**config.mk**
```make
export PLATFORM = ihp-sg13g2
export DESIGN_NAME = lfsr_share_ctrl
export DESIGN_NICKNAME = d
export VERILOG_FILES = /design/src/rtl/lfsr_share_ctrl_pkg.sv /design/src/rtl/lfsr_share_ctrl_core.sv /design/src/rtl/lfsr_share_ctrl.sv
export SDC_FILE = /design/constraint.sdc
export NUM_CORES = 1
export LEC_CHECK = 0
export BUFFER_PORTS_ARGS = -buffer_cell sg13g2_buf_2
export CORE_ASPECT_RATIO = 0.8
export CORE_MARGIN = 24
export CORE_UTILIZATION = 50
export DETAILED_ROUTE_END_ITERATION = 8
export HOLD_SLACK_MARGIN = 0.15
export MAX_ROUTING_LAYER = Metal4
export PLACE_DENSITY = 0.77
export SETUP_SLACK_MARGIN = 0.15
export SYNTH_ARGS = -nofsm -noshare
export SYNTH_HDL_FRONTEND = slang
export SYNTH_SLANG_ARGS = --single-unit
```
**constraint.sdc**
```tcl
create_clock -name clk -period 1 [get_ports clk]
set_clock_uncertainty 0.15 [all_clocks]
set_input_delay 0 -clock clk [delete_from_list [all_inputs] [get_ports clk]]
set_output_delay 0 -clock clk [all_outputs]
set_load 0.005 [all_outputs]
```
**src/rtl/lfsr_share_ctrl_pkg.sv**
```systemverilog
// rtl/lfsr_share_ctrl_pkg.sv - shared types, limits and tap table for lfsr_share_ctrl
package lfsr_pkg;

  localparam int MAX_WIDTH = 16;
  localparam int MAX_REQ   = 8;

  typedef enum logic [1:0] {
    IDLE  = 2'd0,
    ISSUE = 2'd1,
    SEED  = 2'd2
  } share_state_t;

  // Primitive feedback taps, bit i-1 set for tap i; the MSB tap is always present.
  function automatic logic [MAX_WIDTH-1:0] lfsr_taps(input int w);
    case (w)
      3:       return 16'h0006;
      4:       return 16'h000C;
      5:       return 16'h0014;
      6:       return 16'h0030;
      7:       return 16'h0060;
      8:       return 16'h00B8;
      9:       return 16'h0110;
      10:      return 16'h0240;
      11:      return 16'h0500;
      12:      return 16'h0829;
      13:      return 16'h100D;
      14:      return 16'h2015;
      15:      return 16'h6000;
      default: return 16'hD008;
    endcase
  endfunction

endpackage

```
**src/rtl/lfsr_share_ctrl_core.sv**
```systemverilog
// rtl/lfsr_share_ctrl_core.sv - zero-inclusive full-period LFSR (de Bruijn sequence)
module lfsr_core
  import lfsr_pkg::*;
#(
  parameter int WIDTH = 8
) (
  input  logic             clk,
  input  logic             rst,
  input  logic             en,
  input  logic             load,
  input  logic [WIDTH-1:0] load_val,
  output logic [WIDTH-1:0] state
);

  localparam logic [MAX_WIDTH-1:0] TAPS_FULL = lfsr_taps(WIDTH);
  localparam logic [WIDTH-1:0]     TAPS      = TAPS_FULL[WIDTH-1:0];

  logic fb;
  logic [WIDTH-1:0] nxt;

  // Inverting feedback when the low bits are all zero splices the all-zero state
  // between 100..0 and 00..01, stretching the period to 2^WIDTH.
  always_comb begin
    fb  = (^(state & TAPS)) ^ (state[WIDTH-2:0] == '0);
    nxt = {state[WIDTH-2:0], fb};
  end

  always_ff @(posedge clk) begin
    if (rst)       state <= '0;
    else if (load) state <= load_val;
    else if (en)   state <= nxt;
  end

endmodule

```
**src/rtl/lfsr_share_ctrl.sv**
```systemverilog
// rtl/lfsr_share_ctrl.sv - round-robin sharing of one LFSR word source between requesters
// Optional wait-time checker enabled by LFSR_SHARE_STARVE_CHK_EN (adds starve_err).
module lfsr_share_ctrl
  import lfsr_pkg::*;
#(
  parameter int WIDTH   = 8,
  parameter int NUM_REQ = 4
) (
  input  logic               clk,
  input  logic               rst,
  input  logic [NUM_REQ-1:0] req,
  output logic [NUM_REQ-1:0] gnt,
  output logic [WIDTH-1:0]   rnd_out,
  input  logic               seed_load,
  input  logic [WIDTH-1:0]   seed,
  output logic               period_wrap,
  output logic               busy
`ifdef LFSR_SHARE_STARVE_CHK_EN
  ,
  output logic               starve_err
`endif
);

  localparam int PW = $clog2(NUM_REQ);

  share_state_t     fsm;
  logic [PW-1:0]    ptr;
  logic [WIDTH-1:0] adv_cnt;
  logic [WIDTH-1:0] lfsr_state;
  logic             found;
  logic [PW-1:0]    win_idx;
  logic [PW-1:0]    cidx;
  int               cand;

  lfsr_core #(.WIDTH(WIDTH)) u_core (
    .clk      (clk),
    .rst      (rst),
    .en       (found & ~seed_load),
    .load     (seed_load),
    .load_val (seed),
    .state    (lfsr_state)
  );

  // Search begins just past the last winner so a held request cannot lock others out.
  always_comb begin
    found   = 1'b0;
    win_idx = ptr;
    cand    = 0;
    cidx    = '0;
    for (int i = 1; i <= NUM_REQ; i++) begin
      cand = (int'(ptr) + i) % NUM_REQ;
      cidx = PW'(cand);
      if (!found && req[cidx]) begin
        found   = 1'b1;
        win_idx = cidx;
      end
    end
  end

  always_ff @(posedge clk) begin
    if (rst) begin
      fsm         <= IDLE;
      ptr         <= PW'(NUM_REQ - 1);
      gnt         <= '0;
      rnd_out     <= '0;
      period_wrap <= 1'b0;
      adv_cnt     <= '0;
    end else if (seed_load) begin
      fsm         <= SEED;
      gnt         <= '0;
      rnd_out     <= '0;
      period_wrap <= 1'b0;
      adv_cnt     <= '0;
    end else if (found) begin
      fsm         <= ISSUE;
      gnt         <= NUM_REQ'(1) << win_idx;
      rnd_out     <= lfsr_state;
      ptr         <= win_idx;
      period_wrap <= (adv_cnt == '1);
      adv_cnt     <= adv_cnt + 1'b1;
    end else begin
      fsm         <= IDLE;
      gnt         <= '0;
      rnd_out     <= '0;
      period_wrap <= 1'b0;
    end
  end

  assign busy = (gnt != '0) | (fsm == SEED);

`ifdef LFSR_SHARE_STARVE_CHK_EN
  localparam int CW = $clog2(NUM_REQ) + 1;

  logic [CW-1:0] wait_cnt [NUM_REQ];

  always_ff @(posedge clk) begin
    if (rst) begin
      starve_err <= 1'b0;
      for (int i = 0; i < NUM_REQ; i++) wait_cnt[i] <= '0;
    end else begin
      for (int i = 0; i < NUM_REQ; i++) begin
        if (found && !seed_load && win_idx == PW'(i)) wait_cnt[i] <= '0;
        else if (req[i] && wait_cnt[i] != '1)         wait_cnt[i] <= wait_cnt[i] + 1'b1;
        if (wait_cnt[i] > CW'(NUM_REQ)) starve_err <= 1'b1;
      end
    end
  end
`endif

endmodule
```
==> results of run 1 <==
-- final cells by class --
cell class                      count  area (µm²)
Multi-Input combinational cell    106        1230
Timing Repair Buffer               74         748
Clock inverter                      7        38.1
Sequential cell                    33        1640
Tie cell                           33         240
Clock buffer                        9         131
Inverter                            5        30.8
Fill cell                         235        1380
-- kinds of logic after synthesis --
kind of cell | after synthesis | synth area share [%]
compound gates | 23 | 7.66
xor+xnor | 8 | 4.05
buf+inv | 12 | 4.81
flops | 33 | 56.4
mux | 7 | 4.50
other cells | 1 | 0.253
simple gates | 68 | 22.3
-- cells in the final DEF, fill, tap and decap left out, types with 9 or more instances in the layout --
master         count
inv_1             10
buf_4              9
dlygate4sd3_1     10
dfrbpq_2          11
tiehi             33
buf_2             39
nor2_1            17
nand2b_1          10
and2_1            13
o21ai_1           10
dfrbpq_1          22
buf_1             22
-- routing by layer --
layer | wire [µm] | track usage (%) | vias to the layer above
Metal1 | - | - | 731
Metal3 | 2290 | 7.24 | 47
Metal2 | 3210 | 14.4 | 646
Metal4 | 323 | 0.293 | 0
Metal5 | 0 | - | -
-- registers in the layout, summed over array words and instances (netlist names) --
register	flops
adv_cnt	8
fsm	2
gnt	4
period_wrap	1
ptr	2
rnd_out	8
u_core.state	8
-- through the flow --
step | power (mW) | cell area (µm²) | setup slack (ps) | util (%) | cells
after detailed placement | 2.11 | 3410 | -27.8 | 62.8 | 220
after global placement | 2.10 | 3410 | 21.9 | 62.8 | 220
final | 2.85 | 4050 | -8.54 | 74.6 | 267
after floorplan | 2.04 | 3160 | 76.3 | - | 184
after CTS | 2.82 | 3900 | 32.9 | 71.9 | 259
after global routing | 2.95 | 4050 | -90.1 | 74.6 | 267
-- timing repair --
action | 4_1_cts | 5_1_grt
hold endpoints to repair | 33 | 31
gates resized for setup | 20 | 16
pin swaps | 15 | 18
endpoints found under the setup margin | 14 | 17
setup buffers | 13 | 8
-- power by group --
| part | internal, mW | switching [mW] |
|---|---|---|
| clock network | 0.350 | 0.316 |
| logic | 0.156 | 0.143 |
| registers | 1.85 | 0.0301 |
| total | 2.36 | 0.488 |
-- worst min-delay path, stage by stage --
cell	delay (ps)
buf_2	90
nor3_2	50
a21oi_2	60
nor3_2	40
-- worst paths after layout --
kind | from | end | slack (ps) | cells after the start
min | req[2] | gnt[1]$_SDFF_PP0_ | -90 | 4
max reg2reg | ptr[1]$_SDFFE_PP1P_ | ptr[0]$_SDFFE_PP1P_ | -9 | 6
max | ptr[1]$_SDFFE_PP1P_ | ptr[0]$_SDFFE_PP1P_ | -9 | 6
min reg2reg | u_core.state[7]$_SDFFE_PP0P_ | rnd_out[7]$_SDFF_PP0_ | 150 | 1
==> flow_metrics.tcl, run 1 <==
set metrics [dict create \
    worstSetupEndpointType "flip-flop" \
    start_kind "flip-flop" \
    violations "negative hold slack, negative setup slack" \
    avgSynthCellArea_um2 18.8 \
    nWellTaps 0 \
    grt_pass1_vias 1417 \
    grt_max_degree 9 \
    first_pass_iters 4 \
    syn_inst 152 \
    synth_commonest_cells "33 x dfrbpq_1, 17 x nor2_1, 13 x and2_1, 11 x nand2b_1, 10 x o21ai_1" \
    status "complete, but fails checks" \
    fp.dieH_um 116 \
    arrival_ps 950 \
    synth_ff_type "dfrbpq_1" \
    globalplace.congestion 0.611 \
    ys_warn_count 1 \
    min_path_type "input port to flip-flop" \
    port_buffers 28 \
    hpwlAfterDp_um 3780 \
    slowest_delay_ps 210 \
    vdd_drop_max_uv 4100 \
    cts.htree.levels 3 \
    cp_cell_sequence "buf_2 > nand2_2 > a21oi_2 > nor4_2 > buf_1 > a21oi_1" \
    crit_buf_inv 2 \
    p_per_area_mw_per_mm2 703 \
    yosysUniqueCellTypes 30 \
    cpLargestDelayFamily "simple AND/OR/NAND/NOR gates" \
    yosysSeqAreaShare_pct 56.4 \
    max_freq_mhz 992 \
    wire_per_inst_um 21.8 \
    io_pins 29 \
    whs_ps -88.2 \
    routed_wl_um 5830 \
    synth_top_area_share_pct 56.4 \
    yosysTopAreaCell "dfrbpq_1" \
    finalCriticalPeriod_ps 1010 \
    antenna_left 0 \
    drive_gt1_share_pct 33.3 \
    clock-sinks 33 \
    insertion_delay_ps 220 \
    synthTopCellsByArea "dfrbpq_1 56%, nor2_1 4.3%, and2_1 4.1%" \
    antenna_cells 0 \
    cp_slowest_cell "dfrbpq_2" \
    hold_violations 10 \
    finalMaxSlewViolations 0 \
    syn_to_final_growth_pct 41.4 \
    fin_setup_tns_ps -8.54 \
    cts-root-buf "buf_4" \
    vias 1424 \
    layout.nets 277 \
    core_mm2 0.00543 \
    leakagePower_nw 115 \
    drc 0 \
    path_clk_slew_ps 40 \
    rows 17 \
    yosys_register_bits 33 \
    synth.most_common_cell "dfrbpq_1" \
    setup_violations 1 \
    clockBufferDepth 2 \
    antenna_found_initial 0 \
    cts_tree "done" \
    grt_overflow_total 0 \
    worst_slew_pin_slew_ps 197 \
    drv_fanout 0 \
    critPathKind "flip-flop to flip-flop" \
    ctsHoldBuffers 10 \
    grt_first_pass_wirelength_um 8920 \
    finalWorstSetupSlack_ps -8.54 \
    path_max_fanout 6 \
    cap_viol_max_count 0 \
    cts_made_buffers 9 \
    grtUsageTotal_pct 7.29 \
    cp.required_ps 940 \
    rsz0062_at_grt "true" \
    drt_iter0_drc 96 \
    syn-cell-area_mm2 0.00286 \
    finalCritPeriodShare_pct 101 \
    viasPerCell 5.33 \
    die_w_um 133 \
    start_util_pct 52.8 \
    relSlewSlack_pct 92.2 \
    die_area_mm2 0.0153 \
]
No activity file was read; power rests on OpenSTA's default activity.
==> run 2: changes to the inputs <==
Settings changed: BUFFER_PORTS_ARGS -buffer_cell sg13g2_buf_2 to default, CORE_UTILIZATION 50 to 55, DONT_BUFFER_PORTS from default to 1, RECOVER_POWER from default to 100.
==> flow_metrics.tcl, run 2 (synthesized netlist as in run 1, its figures left out) <==
set metrics [dict create \
    globalRoutemetal3Util_pct 7.78 \
    vias 1195 \
    placed_cell_area_mm2 0.00312 \
    fin_setup_tns_ps -30.4 \
    first_pass_iters 4 \
    place_inst 185 \
    finalWorstSetupSlack_ps -20.1 \
    leakagePower_nw 102 \
    grt_max_degree 19 \
    layout_commonest_cell "tiehi" \
    drt_iter0_drc 100 \
    nFillCells 221 \
    finalCritPeriodShare_pct 102 \
    port_buffers 0 \
    critPathKind "flip-flop to flip-flop" \
    path_clk_slew_ps 40 \
    drive_gt1_share_pct 21.5 \
    core_mm2 0.00488 \
    vdd_drop_max_uv 5530 \
    cp_cell_sequence "nand3_1 > nor4_2 > buf_2 > a21o_1 > a21oi_1" \
    grtUsageTotal_pct 7.01 \
    ctsHoldBuffers 4 \
    hpwlAfterDp_um 3460 \
    min_path_type "input port to flip-flop" \
    clock-sinks 33 \
    cts_tree "done" \
    die_w_um 129 \
    power_mw 2.75 \
    viasPerCell 5.46 \
    drc 0 \
    rows 16 \
    crit_buf_inv 1 \
    insertion_delay_ps 220 \
    hold_violations 18 \
    arrival_ps 970 \
    final-instance-count-excl-fill 219 \
    finalCriticalPeriod_ps 1020 \
    finalMaxSlewViolations 0 \
    start_util_pct 58.7 \
    reg.largest.list "adv_cnt (8), rnd_out (8), u_core.state (8)" \
    wire_per_inst_um 22.4 \
    antenna_cells 0 \
    cpLargestDelayFamily "simple AND/OR/NAND/NOR gates" \
    start_kind "flip-flop" \
    p_per_area_mw_per_mm2 774 \
    antenna_left 0 \
    clockBufferDepth 2 \
    status "complete, but fails checks" \
    relSlewSlack_pct 91.1 \
    design_area_mm2 0.00355 \
    grt_overflow_total 0 \
    whs_ps -315 \
    grt_first_pass_wirelength_um 7910 \
    grt_pass1_vias 1254 \
    nWellTaps 0 \
    path_max_fanout 3 \
    layout.nets 229 \
    violations "negative hold slack, negative setup slack" \
    rsz0062_at_grt "true" \
    max_freq_mhz 980 \
    cts-root-buf "buf_4" \
    top_usage_layer "Metal2" \
    worstSetupEndpointType "flip-flop" \
    metal2_usage_pct 13.0 \
    cts_made_buffers 9 \
    cts.htree.levels 3 \
    worst_slew_pin_slew_ps 224 \
    globalplace.congestion 0.564 \
    final_cell_mix "33 x tiehi, 23 x dfrbpq_1, 17 x nor2_1, 15 x buf_1, 13 x and2_1" \
    cp_slowest_cell "dfrbpq_2" \
    grt_use_metal4_pct 0 \
    setup_violations 2 \
    antenna_found_initial 0 \
    routed_wl_um 4900 \
    slowest_delay_ps 190 \
    syn_to_final_growth_pct 24.0 \
    cap_viol_max_count 0 \
    cp.required_ps 950 \
    io_pins 29 \
    drv_fanout 0 \
    fp.dieH_um 113 \
    die_area_mm2 0.0145 \
]
[run 2: per-layer routing]
metal | share of wire, % | routed length, µm | vias to the layer above
Metal2 | 56 | 2740 | 534
Metal1 | - | - | 638
Metal4 | 1.8 | 88 | 0
Metal5 | 0 | 0 | -
Metal3 | 42 | 2070 | 23
[run 2: what timing repair did]
item | CTS | global route
endpoints found under the setup margin | 14 | 14
gates resized for setup | 20 | 10
setup buffers | 12 | 2
hold endpoints to repair | 33 | 29
pin swaps | 17 | 13
[run 2: layout make-up]
class	count	area (µm²)	share of cell area [%]
Clock buffer	9	131	3.68
Clock inverter	7	38.1	1.07
Inverter	5	32.7	0.919
Multi-Input combinational cell	106	1200	33.7
Sequential cell	33	1630	46.0
Tie cell	33	240	6.74
Timing Repair Buffer	26	281	7.92
[run 2: final timing paths]
path	depth (start not counted)	to	slack (ps)	startpoint
worst min register to register	1	period_wrap$_SDFF_PP0_	150	adv_cnt[7]$_SDFFE_PP0P_
worst max register to register	5	adv_cnt[7]$_SDFFE_PP0P_	-20	adv_cnt[3]$_SDFFE_PP0P_
worst max-delay path	5	adv_cnt[7]$_SDFFE_PP0P_	-20	adv_cnt[3]$_SDFFE_PP0P_
worst min-delay path	1	u_core.state[3]$_SDFFE_PP0P_	-320	rst
[run 2: where the power goes]
group          switching (mW)  internal [mW]
Combinational          0.0964         0.0999
Clock                   0.319          0.350
Sequential             0.0314           1.85
Total                   0.447           2.30
[run 2: worst reg2reg max path, stage by stage, from the launching register on]
cell,delay [ps]
dfrbpq_2,190
nand3_1,110
nor4_2,180
buf_2,130
a21o_1,100
a21oi_1,50
[run 2: through the flow]
step                      util, %  worst slack (ps)  hold WS (ps)
after CTS                    72.2              42.3          -317
after global routing         72.8             -52.5          -335
after global placement       64.0              51.8         -85.1
after detailed placement     64.0              4.17         -81.7
final                        72.8             -20.1          -315
after floorplan                 -              76.3         -25.7
==> run 3: changes to the inputs <==
Settings changed: CORE_ASPECT_RATIO 0.8 to default, CORE_UTILIZATION 55 to 63, PLACE_DENSITY 0.77 to 0.83, SETUP_SLACK_MARGIN 0.15 to 0.5.
Clock period 1 ns to 1.2 ns, I/O delays scaled along.
==> flow_metrics.tcl, run 3 (synthesized netlist as in run 1, its figures left out) <==
set metrics [dict create \
    antenna_cells 0 \
    rsz0062_at_grt "true" \
    pwr-share-clk_pct 19.5 \
    place_inst 181 \
    wire_per_inst_um 22.6 \
    grt_first_pass_wirelength_um 7630 \
    arrival_ps 1040 \
    grtUsageTotal_pct 7.37 \
    min_path_type "input port to flip-flop" \
    ctsHoldBuffers 2 \
    worstSetupEndpointType "flip-flop" \
    clock-sinks 33 \
    reg2reg_from "ptr[1]$_SDFFE_PP1P_" \
    insertion_delay_ps 240 \
    hold_violations 24 \
    first_pass_iters 4 \
    io_pins 29 \
    die_w_um 115 \
    viasPerCell 5.41 \
    fin_util_pct 80.2 \
    critPathKind "flip-flop to flip-flop" \
    reg.largest.list "adv_cnt (8), rnd_out (8), u_core.state (8)" \
    fp.dieH_um 115 \
    vdd_drop_max_uv 2670 \
    port_buffers 0 \
    design_area_mm2 0.00346 \
    power_frac_seq_pct 72.3 \
    syn_to_final_growth_pct 20.8 \
    layout_commonest_cell "tiehi" \
    switching_share_pct 17.2 \
    cap_viol_max_count 0 \
    p_int_mw 1.79 \
    globalplace.congestion 0.613 \
    max_freq_mhz 947 \
    power.share.combinational_pct 8.2 \
    cts-root-buf "buf_2" \
    grt_overflow_total 0 \
    power_mw 2.16 \
    finalCritPeriodShare_pct 88.0 \
    cp.required_ps 1190 \
    dp_slack_ps 158 \
    drv_fanout 0 \
    start_util_pct 66.3 \
    leakagePower_nw 73.6 \
    fin_setup_tns_ps 0 \
    worstHoldStart "rst" \
    hpwlAfterDp_um 3400 \
    setup_violations 0 \
    routed_wl_um 4920 \
    vias 1179 \
    whs_ps -347 \
    finalMaxSlewViolations 0 \
    cts.htree.levels 3 \
    start_kind "flip-flop" \
    grt_pass1_vias 1134 \
    finalWorstSetupSlack_ps 144 \
    antenna_left 0 \
    drive_gt1_share_pct 20.6 \
    rrSetupSlack_ps 140 \
    crit_start "ptr[1]$_SDFFE_PP1P_" \
    relSlewSlack_pct 92.6 \
    p_switching_uw 371 \
    layout.nets 228 \
    drt_iter0_drc 83 \
    nWellTaps 0 \
    die_area_mm2 0.0133 \
    core_mm2 0.00432 \
    cts_made_buffers 9 \
    final_cell_mix "33 x tiehi, 26 x dfrbpq_1, 17 x nor2_1, 15 x buf_2, 15 x buf_1" \
    cts_tree "done" \
    path_max_fanout 7 \
    final-instance-count-excl-fill 218 \
    status "complete, but fails checks" \
    rows 17 \
    grt_max_degree 19 \
    clockBufferDepth 2 \
    finalCriticalPeriod_ps 1060 \
    worst_slew_pin_slew_ps 185 \
    placed_cell_area_mm2 0.00310 \
    drc 0 \
    path_clk_slew_ps 70 \
    antenna_found_initial 0 \
    violations "negative hold slack" \
    p_per_area_mw_per_mm2 623 \
]
## run 3: layout make-up
| class | instances | area [µm²] |
|---|---|---|
| multi-input cells | 106 | 1190 |
| repair buffers | 25 | 243 |
| fillers | 176 | 856 |
| inverters | 5 | 38.1 |
| clock inverters | 7 | 38.1 |
| flip-flops and latches | 33 | 1630 |
| clock buffers | 9 | 81.6 |
| tie cells | 33 | 240 |
## run 3: metal layers
metal	track usage [%]	wire length, µm
Metal3	7.55	1910
Metal5	-	0
Metal2	14.4	2900
Metal4	0.0683	115
## run 3: power groups by stage
stage,clock network [mW],logic [mW],registers [mW]
finish,0.421,0.177,1.56
global route,0.494,0.195,1.56
CTS,0.436,0.166,1.57
detailed placement,0,0.129,1.59
global placement,0,0.123,1.58
floorplan,0,0.135,1.57
## run 3: path summary, 6_finish.rpt
| path | endpoint | cells past startpoint |
|---|---|---|
| hold / removal | u_core.state[1]$_SDFFE_PP0P_ | 1 |
| setup / recovery | ptr[0]$_SDFFE_PP1P_ | 5 |
| setup reg to reg | ptr[0]$_SDFFE_PP1P_ | 5 |
| hold reg to reg | period_wrap$_SDFF_PP0_ | 1 |
## run 3: repair_timing
action | 4_1_cts | 5_1_grt
setup buffers | 14 | 5
setup endpoints to repair | 23 | 27
pin swaps | 16 | 18
gates resized for setup | 26 | 7
endpoints found under the hold margin | 33 | 33
## run 3: worst max-delay path, stage by stage, from the launching register on
cell,delay [ps]
dfrbpq_1,300
nand2b_1,130
a21oi_2,80
nor4_2,150
buf_1,120
a21oi_1,30
